## src/rtl/mv_candidate_gen_if.sv

```systemverilog
// Candidate-generator bus: start/base request, stall backpressure and the
// registered candidate stream feeding the MV_X / MV_Y holding registers.
interface mv_candidate_gen_if #(
    parameter int unsigned MV_W = 19
);
    logic                   START;
    logic signed [MV_W-1:0] MV_BASE_X;
    logic signed [MV_W-1:0] MV_BASE_Y;
    logic                   STALL;
    logic signed [MV_W-1:0] MV_X;
    logic signed [MV_W-1:0] MV_Y;
    logic                   WRITE_EN;
    logic [4:0]             CAND_IDX;
    logic                   BUSY;
    logic                   DONE;

    modport master (
        output START, MV_BASE_X, MV_BASE_Y, STALL,
        input  MV_X, MV_Y, WRITE_EN, CAND_IDX, BUSY, DONE
    );

    modport slave (
        input  START, MV_BASE_X, MV_BASE_Y, STALL,
        output MV_X, MV_Y, WRITE_EN, CAND_IDX, BUSY, DONE
    );
endinterface

```

## src/rtl/mv_candidate_gen.sv

```systemverilog
// Fractional-MV candidate generator: walks a raster grid around a captured base MV.
// Define QPEL_GRID_EN for the 5x5 quarter-pel grid; default is the 3x3 grid.
module mv_candidate_gen #(
    parameter int unsigned MV_W = 19,
    parameter int unsigned STEP = 2
) (
    input logic              CLK,
    input logic              RST_ASYNC,
    mv_candidate_gen_if.slave bus
);
`ifdef QPEL_GRID_EN
    localparam int unsigned GRID_N   = 5;
    localparam int unsigned OFF_UNIT = STEP / 2;
`else
    localparam int unsigned GRID_N   = 3;
    localparam int unsigned OFF_UNIT = STEP;
`endif
    localparam int unsigned CTR_W  = 3;
    localparam int unsigned IDX_W  = 5;
    localparam int unsigned SUM_W  = MV_W + 1;
    localparam int unsigned CENTER = GRID_N / 2;

    localparam logic signed [MV_W-1:0] SAT_MAX = {1'b0, {(MV_W-1){1'b1}}};
    localparam logic signed [MV_W-1:0] SAT_MIN = {1'b1, {(MV_W-1){1'b0}}};
    localparam logic [CTR_W-1:0]       CTR_LAST = CTR_W'(GRID_N - 1);

    typedef enum logic [1:0] {
        IDLE   = 2'd0,
        RUN    = 2'd1,
        FINISH = 2'd2
    } state_t;

    state_t                 state_q, state_d;
    logic [CTR_W-1:0]       ix_q, ix_d;
    logic [CTR_W-1:0]       iy_q, iy_d;
    logic [IDX_W-1:0]       cnt_q, cnt_d;
    logic signed [MV_W-1:0] base_x_q, base_x_d;
    logic signed [MV_W-1:0] base_y_q, base_y_d;
    logic signed [MV_W-1:0] mv_x_q, mv_x_d;
    logic signed [MV_W-1:0] mv_y_q, mv_y_d;
    logic [IDX_W-1:0]       cand_idx_q, cand_idx_d;
    logic                   we_q, we_d;
    logic                   busy_q, busy_d;
    logic                   done_q, done_d;

    // Grid counter position -> signed offset centred on the base.
    function automatic logic signed [SUM_W-1:0] grid_off(input logic [CTR_W-1:0] c);
        logic signed [SUM_W-1:0] pos;
        pos = $signed(SUM_W'(c)) - $signed(SUM_W'(CENTER));
        return pos * $signed(SUM_W'(OFF_UNIT));
    endfunction

    // One extra bit of headroom, then clamp instead of wrapping.
    function automatic logic signed [MV_W-1:0] sat_add(
        input logic signed [MV_W-1:0]  base,
        input logic signed [SUM_W-1:0] off
    );
        logic [SUM_W-1:0] sum;
        sum = {base[MV_W-1], base} + off;
        if (sum[SUM_W-1] != sum[SUM_W-2]) begin
            return sum[SUM_W-1] ? SAT_MIN : SAT_MAX;
        end
        return $signed(sum[MV_W-1:0]);
    endfunction

    always_comb begin
        state_d    = state_q;
        ix_d       = ix_q;
        iy_d       = iy_q;
        cnt_d      = cnt_q;
        base_x_d   = base_x_q;
        base_y_d   = base_y_q;
        mv_x_d     = mv_x_q;
        mv_y_d     = mv_y_q;
        cand_idx_d = cand_idx_q;
        we_d       = 1'b0;
        busy_d     = (state_q == RUN);
        done_d     = 1'b0;

        unique case (state_q)
            IDLE: begin
                if (bus.START) begin
                    base_x_d = bus.MV_BASE_X;
                    base_y_d = bus.MV_BASE_Y;
                    ix_d     = '0;
                    iy_d     = '0;
                    cnt_d    = '0;
                    state_d  = RUN;
                end
            end
            RUN: begin
                if (!bus.STALL) begin
                    mv_x_d     = sat_add(base_x_q, grid_off(ix_q));
                    mv_y_d     = sat_add(base_y_q, grid_off(iy_q));
                    cand_idx_d = cnt_q;
                    we_d       = 1'b1;
                    cnt_d      = cnt_q + IDX_W'(1);
                    // dx is the inner loop, dy the outer
                    if (ix_q == CTR_LAST) begin
                        ix_d = '0;
                        if (iy_q == CTR_LAST) begin
                            state_d = FINISH;
                        end else begin
                            iy_d = iy_q + CTR_W'(1);
                        end
                    end else begin
                        ix_d = ix_q + CTR_W'(1);
                    end
                end
            end
            FINISH: begin
                done_d  = 1'b1;
                state_d = IDLE;
            end
            default: begin
                state_d = IDLE;
            end
        endcase
    end

    always_ff @(posedge CLK or posedge RST_ASYNC) begin
        if (RST_ASYNC) begin
            state_q    <= IDLE;
            ix_q       <= '0;
            iy_q       <= '0;
            cnt_q      <= '0;
            base_x_q   <= '0;
            base_y_q   <= '0;
            mv_x_q     <= '0;
            mv_y_q     <= '0;
            cand_idx_q <= '0;
            we_q       <= 1'b0;
            busy_q     <= 1'b0;
            done_q     <= 1'b0;
        end else begin
            state_q    <= state_d;
            ix_q       <= ix_d;
            iy_q       <= iy_d;
            cnt_q      <= cnt_d;
            base_x_q   <= base_x_d;
            base_y_q   <= base_y_d;
            mv_x_q     <= mv_x_d;
            mv_y_q     <= mv_y_d;
            cand_idx_q <= cand_idx_d;
            we_q       <= we_d;
            busy_q     <= busy_d;
            done_q     <= done_d;
        end
    end

    assign bus.MV_X     = mv_x_q;
    assign bus.MV_Y     = mv_y_q;
    assign bus.WRITE_EN = we_q;
    assign bus.CAND_IDX = cand_idx_q;
    assign bus.BUSY     = busy_q;
    assign bus.DONE     = done_q;

endmodule

```

## src/flat_wrapper.sv

```systemverilog
// flat-port wrapper written by rule: the top's interface ports become plain ports
module mv_candidate_gen_flat 
#(
    parameter int unsigned MV_W = 19,
    parameter int unsigned STEP = 2
)
  (CLK, RST_ASYNC, bus_START, bus_MV_BASE_X, bus_MV_BASE_Y, bus_STALL, bus_MV_X, bus_MV_Y, bus_WRITE_EN, bus_CAND_IDX, bus_BUSY, bus_DONE);
  mv_candidate_gen_if #(.MV_W(MV_W)) bus_i ();
  input logic CLK;
  input logic RST_ASYNC;
  input wire logic [$bits(bus_i.START)-1:0] bus_START;
  input wire logic [$bits(bus_i.MV_BASE_X)-1:0] bus_MV_BASE_X;
  input wire logic [$bits(bus_i.MV_BASE_Y)-1:0] bus_MV_BASE_Y;
  input wire logic [$bits(bus_i.STALL)-1:0] bus_STALL;
  output wire logic [$bits(bus_i.MV_X)-1:0] bus_MV_X;
  output wire logic [$bits(bus_i.MV_Y)-1:0] bus_MV_Y;
  output wire logic [$bits(bus_i.WRITE_EN)-1:0] bus_WRITE_EN;
  output wire logic [$bits(bus_i.CAND_IDX)-1:0] bus_CAND_IDX;
  output wire logic [$bits(bus_i.BUSY)-1:0] bus_BUSY;
  output wire logic [$bits(bus_i.DONE)-1:0] bus_DONE;
  assign bus_i.START = bus_START;
  assign bus_i.MV_BASE_X = bus_MV_BASE_X;
  assign bus_i.MV_BASE_Y = bus_MV_BASE_Y;
  assign bus_i.STALL = bus_STALL;
  assign bus_MV_X = bus_i.MV_X;
  assign bus_MV_Y = bus_i.MV_Y;
  assign bus_WRITE_EN = bus_i.WRITE_EN;
  assign bus_CAND_IDX = bus_i.CAND_IDX;
  assign bus_BUSY = bus_i.BUSY;
  assign bus_DONE = bus_i.DONE;
  mv_candidate_gen #(.MV_W(MV_W), .STEP(STEP)) u_core (.CLK(CLK), .RST_ASYNC(RST_ASYNC), .bus(bus_i));
endmodule
```

## config.mk

```make
export PLATFORM = ihp-sg13g2
export DESIGN_NAME = mv_candidate_gen_flat
export DESIGN_NICKNAME = d
export VERILOG_FILES = /design/src/rtl/mv_candidate_gen_if.sv /design/src/rtl/mv_candidate_gen.sv /design/src/flat_wrapper.sv
export SDC_FILE = /design/constraint.sdc
export NUM_CORES = 1
export LEC_CHECK = 0
export ABC_AREA = 1
export BUFFER_PORTS_ARGS = -buffer_cell sg13g2_buf_2
export CORE_ASPECT_RATIO = 0.75
export CORE_UTILIZATION = 40
export CTS_CLUSTER_SIZE = 5
export DETAILED_ROUTE_END_ITERATION = 16
export MAX_ROUTING_LAYER = Metal4
export PLACE_DENSITY_LB_ADDON = 0.3
export SETUP_SLACK_MARGIN = 0.5
export SLEW_MARGIN = 10
export SYNTH_ARGS = -nofsm -noshare
export SYNTH_HDL_FRONTEND = slang
export SYNTH_SLANG_ARGS = --single-unit
```

## constraint.sdc

```tcl
create_clock -name CLK -period 5.4 [get_ports CLK]
set_input_delay 0.81 -clock CLK [delete_from_list [all_inputs] [get_ports CLK]]
set_output_delay 0.81 -clock CLK [all_outputs]
set_load 0.02 [all_outputs]
```

==> summary.md, run 1 <==
| Metric | Value |
|---|---|
| Vias | `4367` |
| I/O Buffers | `87` |
| Hold Buf Count CTS | `0` |
| Ant diodes | `0` |
| Mapped Cells | `641` |
| GRT Overall Usage | `9.36%` |
| CTS clk-pin slew, worst paths | `0.03 ns` |
| Crit path DAT | `2.97 ns` |
| DRC Markers | `0` |
| Total CTS buffers | `17` |
| Worst setup EP type | `flop` |
| Setup Viol. Count Final | `0` |
| Fin Hold WS | `0.281 ns` |
| CTS resizes | `0` |
| Global placement routability congestion | `0.612` |
| Nets@finish | `809` |
| WHS Path Cells | `1` |
| Post-DRT Antenna Nets | `0` |
| Critical path peak fanout | `8` |
| Via-to-Cell Ratio | `5.60` |
| Initial Util | `40.8%` |
| IO Pins | `88` |
| Failing checks | `fanout limit` |
| Core area | `23800 um^2` |
| N_taps | `0` |
| Startpoint Class | `flop` |
| First drt pass iteration count | `4` |
| CP dominant cell by count | `nand2_1` |
| RSZ-0062 raised after global routing | `no` |
| Status | `finished, violations left` |
| Endpoints failing hold | `0` |
| Fmax | `358 MHz` |
| Max-fanout violation count | `1` |
| Seq/Total Area, Yosys | `49.0%` |
| Sequential cell area | `4750 um^2` |
| Multi-input logic area | `4270 um^2` |
| Syn Area/Cell | `15.1 um^2` |
| Max cap viols | `0` |
| Die area | `36500 um^2` |
| Fin area | `11300 um^2` |
| Worst Hold End | `u_core.bus.DONE$_DFF_PP0_` |
| Starting DRT DRC Count | `196` |
| Largest net degree at the start of global routing | `17` |
| Initial antenna violation count | `0` |
| Vias in the first global route | `4684` |
| Site row count | `35` |
| Post-Route Utilization | `47.7%` |
| Reg2Reg Setup Slack | `2.61 ns` |
| H-tree Lvls | `4` |
| Slew margin rel. | `88.5%` |
| Number of post-CTS setup repair buffers | `0` |
| Clk_skew | `0.00404 ns` |
| Total Routed Length | `17.9 mm` |
| Die Ht | `170 um` |
| Layout fillers | `1420` |
| R2r worst-path depth | `26` |
| DP Wirelength | `14.1 mm` |
| Req. time, crit path | `5.58 ns` |
| Clock Latency Late Sink | `0.30 ns` |
| CTS Buffer Depth | `2` |
| Hold_sp | `u_core.state_q[0]$_DFFE_PP0P_` |
| Worst-margin pin slew | `0.289 ns` |
| DIE WIDTH | `215 um` |
| Fraction of layout cells with a size suffix above 1 | `16.2%` |
| Hold/Removal Path Class | `flop to flop` |
| Synth warn | `1` |
| Placed Instance Area | `10500 um^2` |
| WL per Instance | `22.9 um` |
| Final Critical Period | `2.79 ns` |
| CTS tree | `done` |
| Root buf cell | `buf_8` |
| Synth unique cells | `28` |
| CP Class | `flop to flop` |
| Area growth syn-to-layout | `16.8%` |
| CTS sink cnt | `97` |
| Final Cycle Share | `51.7%` |
| R2r endpoint | `u_core.bus.MV_Y[3]$_DFFE_PP0P_` |
| First-pass GRT wire length | `28.9 mm` |
| TNS Setup | `0 ns` |
| Max Transition Viols Final | `0` |
| Syn nets | `683` |
| #FFs+latches synth | `97` |
| FF-to-FF Start | `u_core.iy_q[0]$_DFFE_PP0P_` |
| Crit path largest cell delay | `0.24 ns` |
| Crit path max-delay cell type | `dfrbpq_1` |
| Synth Cell Area | `9700 um^2` |
| GRT Residual Overflow | `0` |
[sequential cells by signal (all words and copies together), names as in the netlist]
name and flops:
u_core.bus.MV_X 19, u_core.base_x_q 19, u_core.bus.BUSY 1, u_core.ix_q 3, u_core.bus.CAND_IDX 5, u_core.base_y_q 19, u_core.state_q 2, u_core.bus.DONE 1
u_core.iy_q 3, u_core.bus.MV_Y 19, u_core.bus.WRITE_EN 1, u_core.cnt_q 5
[logic make-up (layout without fill, tap and decap cells)]
logic type / after synthesis / in the layout / synth area share [%]
flops: 97 / 97 / 49.0
mux: 16 / 16 / 2.99
compound gates: 90 / 90 / 8.68
buf+inv: 91 / 230 / 7.03
xor+xnor: 56 / 56 / 8.38
simple gates: 291 / 291 / 23.9
[cell usage after synthesis, drive strengths merged]
library cell,instances,area [um^2]
nand2b,5,45.4
inv,64,350
nand3b,4,50.8
nor3,11,99.8
dfrbpq,97,4750
nand2,148,1120
a21o,2,25.4
xor2,24,348
nand4,1,10.9
a21oi,59,552
o21ai,28,254
nor2,77,570
nand3,17,154
mux2,16,290
a22oi,1,10.8
nor4,1,10.9
xnor2,32,464
buf,27,332
and3,2,25.4
nor2b,25,230
[critical path: cells and delay by family, from the launching register on]
kind / cells / cell delay, ns
buffers and inverters: 3 / 0.43
AND/OR/NAND/NOR: 22 / 1.79
XOR/XNOR: 1 / 0.22
flip-flops: 1 / 0.24
[per-stage QoR]
stage	setup slack (ns)	instances
final	2.61	780
after global placement	2.77	748
after detailed placement	2.67	748
after floorplan	2.71	641
after global routing	2.30	780
after CTS	2.63	780
[layout by cell type (no fill, tap or decap), types with 28 or more instances in the layout]
master	Yosys	final
nand2_1	134	134
dfrbpq_1	97	97
buf_2	4	87
inv_1	63	78
nor2_1	74	74
a21oi_1	56	56
buf_1	14	47
xnor2_1	32	32
o21ai_1	28	28
[routing by layer]
| metal | track usage [%] | wire length, um | up-vias |
|---|---|---|---|
| Metal1 | - | - | 2362 |
| Metal2 | 16.5 | 9450 | 1948 |
| Metal3 | 11.1 | 8150 | 57 |
| Metal4 | 0.0483 | 265 | 0 |
| Metal5 | - | 0 | - |
[cell type report]
| cell class | instances | share of cell area, % |
|---|---|---|
| Clock inverter | 15 | 0.721 |
| Clock buffer | 17 | 6.61 |
| Inverter | 64 | 3.09 |
| Multi-Input combinational cell | 453 | 37.7 |
| Sequential cell | 97 | 41.9 |
| Timing Repair Buffer | 134 | 9.98 |
[worst max-delay path by stage]
stage                                    start                              to  slack [ns]
floorplan                            RST_ASYNC  u_core.base_x_q[0]$_DFFE_PP0P_        2.71
global placement    u_core.iy_q[0]$_DFFE_PP0P_  u_core.bus.MV_Y[2]$_DFFE_PP0P_        2.77
detailed placement  u_core.iy_q[0]$_DFFE_PP0P_  u_core.bus.MV_Y[3]$_DFFE_PP0P_        2.67
CTS                 u_core.iy_q[0]$_DFFE_PP0P_  u_core.bus.MV_Y[3]$_DFFE_PP0P_        2.63
global route        u_core.iy_q[0]$_DFFE_PP0P_  u_core.bus.MV_Y[4]$_DFFE_PP0P_        2.30
finish              u_core.iy_q[0]$_DFFE_PP0P_  u_core.bus.MV_Y[3]$_DFFE_PP0P_        2.61
Power of run 1 is left out: the tool's default activity adds up to more than one toggle a clock period on the data nets, which glitch-free logic cannot reach.
==> inputs of run 2 (changes only) <==
- clock period: 5.4 -> 2.8 ns (I/O delays scaled with it)
==> summary.md, run 2 (synthesized netlist as in run 1, its figures left out) <==
| Metric | Value |
|---|---|
| Max cap viols | `0 (unchanged)` |
| First-pass GRT wire length | `30.3 mm (was 28.9 mm)` |
| Slew margin rel. | `85.6% (was 88.5%)` |
| GRT Overall Usage | `9.82% (was 9.36%)` |
| Global placement routability congestion | `0.612 (about the same)` |
| IO Pins | `88 (unchanged)` |
| CTS sink cnt | `97 (unchanged)` |
| Initial Util | `40.8% (unchanged)` |
| Area growth syn-to-layout | `29.5% (was 16.8%)` |
| Total CTS buffers | `17 (unchanged)` |
| Final Cycle Share | `97.5% (was 51.7%)` |
| Site row count | `35 (unchanged)` |
| Starting DRT DRC Count | `223 (was 196)` |
| Nets@finish | `922 (was 809)` |
| Vias in the first global route | `5007 (was 4684)` |
| Startpoint Class | `flop (unchanged)` |
| Worst-margin pin slew | `0.362 ns (was 0.289 ns)` |
| Metal4 Routed Length | `872 um (was 265 um)` |
| Clock Latency Late Sink | `0.30 ns (about the same)` |
| Max layer used | `Metal4 (unchanged)` |
| H-tree Lvls | `4 (unchanged)` |
| Initial antenna violation count | `0 (unchanged)` |
| Detail Route Metal3 WL | `8.81 mm (was 8.15 mm)` |
| Failing checks | `fanout limit (unchanged)` |
| CP Class | `flop to flop (unchanged)` |
| Vias | `4913 (was 4367)` |
| Layout fillers | `1335 (was 1420)` |
| WL per Instance | `22.7 um (was 22.9 um)` |
| CP dominant cell by count | `buf_1 (was nand2_1)` |
| Ant diodes | `0 (unchanged)` |
| Total Routed Length | `20.3 mm (was 17.9 mm)` |
| Most frequent cells in the layout | `buf_1, nand2_1, buf_2, dfrbpq_1, inv_1 (was nand2_1, dfrbpq_1, buf_2, inv_1, nor2_1)` |
| Via-to-Cell Ratio | `5.50 (was 5.60)` |
| Critical path's top delay family | `buffers and inverters (was simple AND/OR/NAND/NOR gates)` |
| GRT Residual Overflow | `0 (unchanged)` |
| First drt pass iteration count | `5 (was 4)` |
| Placed Instance Area | `10500 um^2 (about the same)` |
| Worst setup EP type | `flop (unchanged)` |
| Fin area | `12600 um^2 (was 11300 um^2)` |
| Hold_sp | `u_core.state_q[0]$_DFFE_PP0P_ (unchanged)` |
| I/O Buffers | `87 (unchanged)` |
| Max Transition Viols Final | `0 (unchanged)` |
| Fmax | `366 MHz (was 358 MHz)` |
| Fraction of layout cells with a size suffix above 1 | `23.6% (was 16.2%)` |
| Crit path largest cell delay | `0.22 ns (was 0.24 ns)` |
| Crit path max-delay cell type | `dfrbpq_2 (was dfrbpq_1)` |
| Die Ht | `170 um (unchanged)` |
| Endpoints failing hold | `0 (unchanged)` |
| RSZ-0062 raised after global routing | `yes (was no)` |
| Placed cells | `749 (was 748)` |
| Post-route insts no fill | `893 (was 780)` |
| Root buf cell | `buf_8 (unchanged)` |
| Setup Viol. Count Final | `0 (unchanged)` |
| CTS Buffer Depth | `2 (unchanged)` |
| Final Critical Period | `2.73 ns (was 2.79 ns)` |
| DRC Markers | `0 (unchanged)` |
| Most common cell after layout, fill and taps aside | `buf_1 (was nand2_1)` |
| CTS tree | `done (unchanged)` |
| WL Metal2 | `10.6 mm (was 9.45 mm)` |
| CP Buf/Inv Count | `24 (was 3)` |
| DP Wirelength | `14.0 mm (was 14.1 mm)` |
| Die area | `36500 um^2 (unchanged)` |
| Post-Route Utilization | `52.9% (was 47.7%)` |
| Status | `finished, violations left (unchanged)` |
| Core area | `23800 um^2 (unchanged)` |
| Clk_skew | `0.00945 ns (was 0.00404 ns)` |
| CTS clk-pin slew, worst paths | `0.03 ns (about the same)` |
| Hold/Removal Path Class | `flop to flop (unchanged)` |
| DIE WIDTH | `215 um (unchanged)` |
| N_taps | `0 (unchanged)` |
| Post-DRT Antenna Nets | `0 (unchanged)` |
| Crit path DAT | `2.91 ns (was 2.97 ns)` |
| Crit path from | `u_core.iy_q[0]$_DFFE_PP0P_ (unchanged)` |
| Largest net degree at the start of global routing | `17 (unchanged)` |
| Req. time, crit path | `2.98 ns (was 5.58 ns)` |
| FF-to-FF Start | `u_core.iy_q[0]$_DFFE_PP0P_ (unchanged)` |
| Critical path peak fanout | `5 (was 8)` |
| Max-fanout violation count | `1 (unchanged)` |
## run 2: timing repair
item / CTS / global route
hold buffers: 0 / 0
setup endpoints to repair: 36 / 38
pin swaps: 8 / 35
cloned: 0 / 0
resized for setup: 31 / 65
endpoints found under the hold margin: 0 / 0
setup buffers: 61 / 51
## run 2: stage by stage
stage | worst slack, ns | TNS, ns | hold WS (ns)
detailed placement | 0.0718 | 0 | 0.271
floorplan | 0.501 | 0 | 0.251
finish | 0.0710 | 0 | 0.281
global route | -0.0925 | -0.0925 | 0.265
global placement | 0.136 | 0 | 0.263
CTS | 0.499 | 0 | 0.281
## run 2: path summary, 6_finish.rpt
check / cells past startpoint / slack, ns / endpoint
setup / recovery: 32 / 0.07 / u_core.bus.MV_Y[4]$_DFFE_PP0P_
hold / removal: 1 / 0.28 / u_core.bus.DONE$_DFF_PP0_
setup reg to reg: 32 / 0.07 / u_core.bus.MV_Y[4]$_DFFE_PP0P_
hold reg to reg: 1 / 0.28 / u_core.bus.DONE$_DFF_PP0_
max in group asynchronous: 5 / 1.62 / u_core.cnt_q[3]$_DFFE_PP0P_
min in group asynchronous: 2 / 0.47 / u_core.bus.MV_X[7]$_DFFE_PP0P_
## run 2: worst reg2reg max path, delay by kind of cell (launching register included)
kind	cells	stage delay, ns
AO/OA/AOI/OAI	2	0.18
AND/OR/NAND/NOR	5	0.32
flip-flops	1	0.22
buffers and inverters	24	1.74
XOR/XNOR	1	0.14
## run 2: layout make-up
type                            count  area [um^2]  area share (%)
Multi-Input combinational cell    453         4490            35.8
Inverter                           64          356            2.83
Clock inverter                     15         81.6           0.650
Timing Repair Buffer              247         2120            16.9
Sequential cell                    97         4760            37.9
Clock buffer                       17          749            5.96
## run 2: per-layer routing
| metal | track usage (%) | up-vias |
|---|---|---|
| Metal2 | 16.9 | 2174 |
| Metal3 | 11.7 | 149 |
| Metal1 | - | 2590 |
| Metal4 | 0.302 | 0 |
| Metal5 | - | - |
Power of run 2 is left out for the same reason.
==> inputs of run 3 (changes only) <==
- GPL_TIMING_DRIVEN: unset -> 0
- REMOVE_ABC_BUFFERS: unset -> 1
==> summary.md, run 3 (synthesized netlist as in run 1, its figures left out) <==
| Metric | Value |
|---|---|
| Most frequent cells in the layout | `buf_1, buf_2, nand2_1, dfrbpq_1, inv_1 (was buf_1, nand2_1, buf_2, dfrbpq_1, inv_1)` |
| Detail Route Metal3 WL | `9.86 mm (was 8.81 mm)` |
| CTS Buffer Depth | `2 (unchanged)` |
| Total CTS buffers | `17 (unchanged)` |
| Root buf cell | `buf_8 (unchanged)` |
| CTS clk-pin slew, worst paths | `0.03 ns (about the same)` |
| CTS tree | `done (unchanged)` |
| Max cap viols | `0 (unchanged)` |
| Req. time, crit path | `2.98 ns (about the same)` |
| Max Transition Viols Final | `0 (unchanged)` |
| N_taps | `0 (unchanged)` |
| WL Metal2 | `13.3 mm (was 10.6 mm)` |
| Clk_skew | `0.00368 ns (was 0.00945 ns)` |
| Failing checks | `fanout limit (unchanged)` |
| Vias in the first global route | `5701 (was 5007)` |
| Initial antenna violation count | `0 (unchanged)` |
| Core area | `23800 um^2 (unchanged)` |
| Fmax | `359 MHz (was 366 MHz)` |
| Most common cell after layout, fill and taps aside | `buf_1 (unchanged)` |
| Startpoint Class | `flop (unchanged)` |
| Critical path peak fanout | `5 (unchanged)` |
| Slew margin rel. | `89.2% (was 85.6%)` |
| Final Cycle Share | `99.5% (was 97.5%)` |
| Die area | `36500 um^2 (unchanged)` |
| Crit path from | `u_core.iy_q[0]$_DFFE_PP0P_ (unchanged)` |
| Global placement routability congestion | `0.582 (was 0.612)` |
| Status | `finished, violations left (unchanged)` |
| Worst-margin pin slew | `0.272 ns (was 0.362 ns)` |
| Metal4 Routed Length | `1.96 mm (was 872 um)` |
| Total Routed Length | `25.1 mm (was 20.3 mm)` |
| Hold Buf Count CTS | `0 (unchanged)` |
| Final Critical Period | `2.78 ns (was 2.73 ns)` |
| CP Class | `flop to flop (unchanged)` |
| IO Pins | `88 (unchanged)` |
| Site row count | `35 (unchanged)` |
| Hold/Removal Path Class | `flop to flop (unchanged)` |
| First-pass GRT wire length | `38.0 mm (was 30.3 mm)` |
| Starting DRT DRC Count | `393 (was 223)` |
| Area growth syn-to-layout | `42.6% (was 29.5%)` |
| GRT Residual Overflow | `0 (unchanged)` |
| Crit path largest cell delay | `0.21 ns (was 0.22 ns)` |
| Crit path max-delay cell type | `dfrbpq_2 (unchanged)` |
| Setup Viol. Count Final | `0 (unchanged)` |
| DIE WIDTH | `215 um (unchanged)` |
| H-tree Lvls | `4 (unchanged)` |
| WL per Instance | `24.7 um (was 22.7 um)` |
| WHS Path Cells | `1 (unchanged)` |
| CP dominant cell by count | `buf_2 (was buf_1)` |
| Via-to-Cell Ratio | `5.60 (was 5.50)` |
| First drt pass iteration count | `4 (was 5)` |
| R2r worst-path depth | `30 (was 32)` |
| RSZ-0062 raised after global routing | `yes (unchanged)` |
| FF-to-FF Start | `u_core.iy_q[0]$_DFFE_PP0P_ (unchanged)` |
| GRT Overall Usage | `12.5% (was 9.82%)` |
| Hold_sp | `u_core.state_q[0]$_DFFE_PP0P_ (unchanged)` |
| Initial Util | `40.8% (unchanged)` |
| Clock Latency Late Sink | `0.30 ns (about the same)` |
| Post-DRT Antenna Nets | `0 (unchanged)` |
| Worst setup EP type | `flop (unchanged)` |
| CTS sink cnt | `97 (unchanged)` |
| Largest net degree at the start of global routing | `17 (unchanged)` |
| Fraction of layout cells with a size suffix above 1 | `25.9% (was 23.6%)` |
| Max-fanout violation count | `1 (unchanged)` |
| Die Ht | `170 um (unchanged)` |
| DRC Markers | `0 (unchanged)` |
| Vias | `5694 (was 4913)` |
| Post-Route Utilization | `58.3% (was 52.9%)` |
| Nets@finish | `1046 (was 922)` |
| Endpoints failing hold | `0 (unchanged)` |
| DP Wirelength | `15.0 mm (was 14.0 mm)` |
| Ant diodes | `0 (unchanged)` |
| Crit path DAT | `2.96 ns (was 2.91 ns)` |
| I/O Buffers | `87 (unchanged)` |
[run 3: cell count changes in the layout (fill, tap and decap cells not counted), moves of 5 or more]
cell,previous run,this run
buf_16,16,21
buf_1,138,208
nor2b_1,11,16
nor2b_2,14,9
buf_2,100,140
buf_8,10,16
[run 3: through the flow]
step	hold slack [ns]	area [um^2]	TNS (ns)	instances	setup slack, ns
floorplan	0.251	9370	-0.666	614	-0.0376
global placement	0.274	10200	-49.97	701	-0.762
finish	0.298	13800	0	1017	0.0154
detailed placement	0.272	10600	-8.64	756	-0.377
CTS	0.283	13300	0	997	0.415
global route	0.283	13800	-1.09	1017	-0.157
[run 3: critical path: cells and delay by family (launching register included)]
family	cells	cell delay, ns
buf+inv	23	1.73
xor+xnor	2	0.30
simple gates	4	0.30
flops	1	0.21
compound gates	1	0.15
[run 3: metal layers]
layer   vias to the layer above  global-route usage (%)  share of wire [%]
Metal1                     2841                       -                  -
Metal2                     2576                    23.0                 53
Metal3                      277                    13.2                 39
Metal4                        0                    1.00                7.8
Metal5                        -                       -                  0
[run 3: final timing paths]
| path | slack, ns | to |
|---|---|---|
| hold reg to reg | 0.30 | u_core.bus.DONE$_DFF_PP0_ |
| setup / recovery | 0.02 | u_core.bus.MV_Y[4]$_DFFE_PP0P_ |
| hold / removal | 0.30 | u_core.bus.DONE$_DFF_PP0_ |
| setup reg to reg | 0.02 | u_core.bus.MV_Y[4]$_DFFE_PP0P_ |
| max in group asynchronous | 1.67 | u_core.base_y_q[1]$_DFFE_PP0P_ |
| min in group asynchronous | 0.61 | u_core.bus.MV_Y[7]$_DFFE_PP0P_ |
[run 3: repair_timing]
| action | 4_1_cts | 5_1_grt |
|---|---|---|
| hold endpoints to repair | 0 | 0 |
| endpoints found under the setup margin | 38 | 38 |
| setup buffers | 209 | 20 |
| resized for setup | 71 | 98 |
| pin swaps | 21 | 34 |
[run 3: cell type report]
class | instances | area (um^2)
fillers | 1262 | 9910
flip-flops and latches | 97 | 4760
multi-input cells | 453 | 4490
repair buffers | 371 | 3400
clock buffers | 17 | 749
inverters | 64 | 356
clock inverters | 15 | 81.6
Power of run 3 is left out for the same reason.
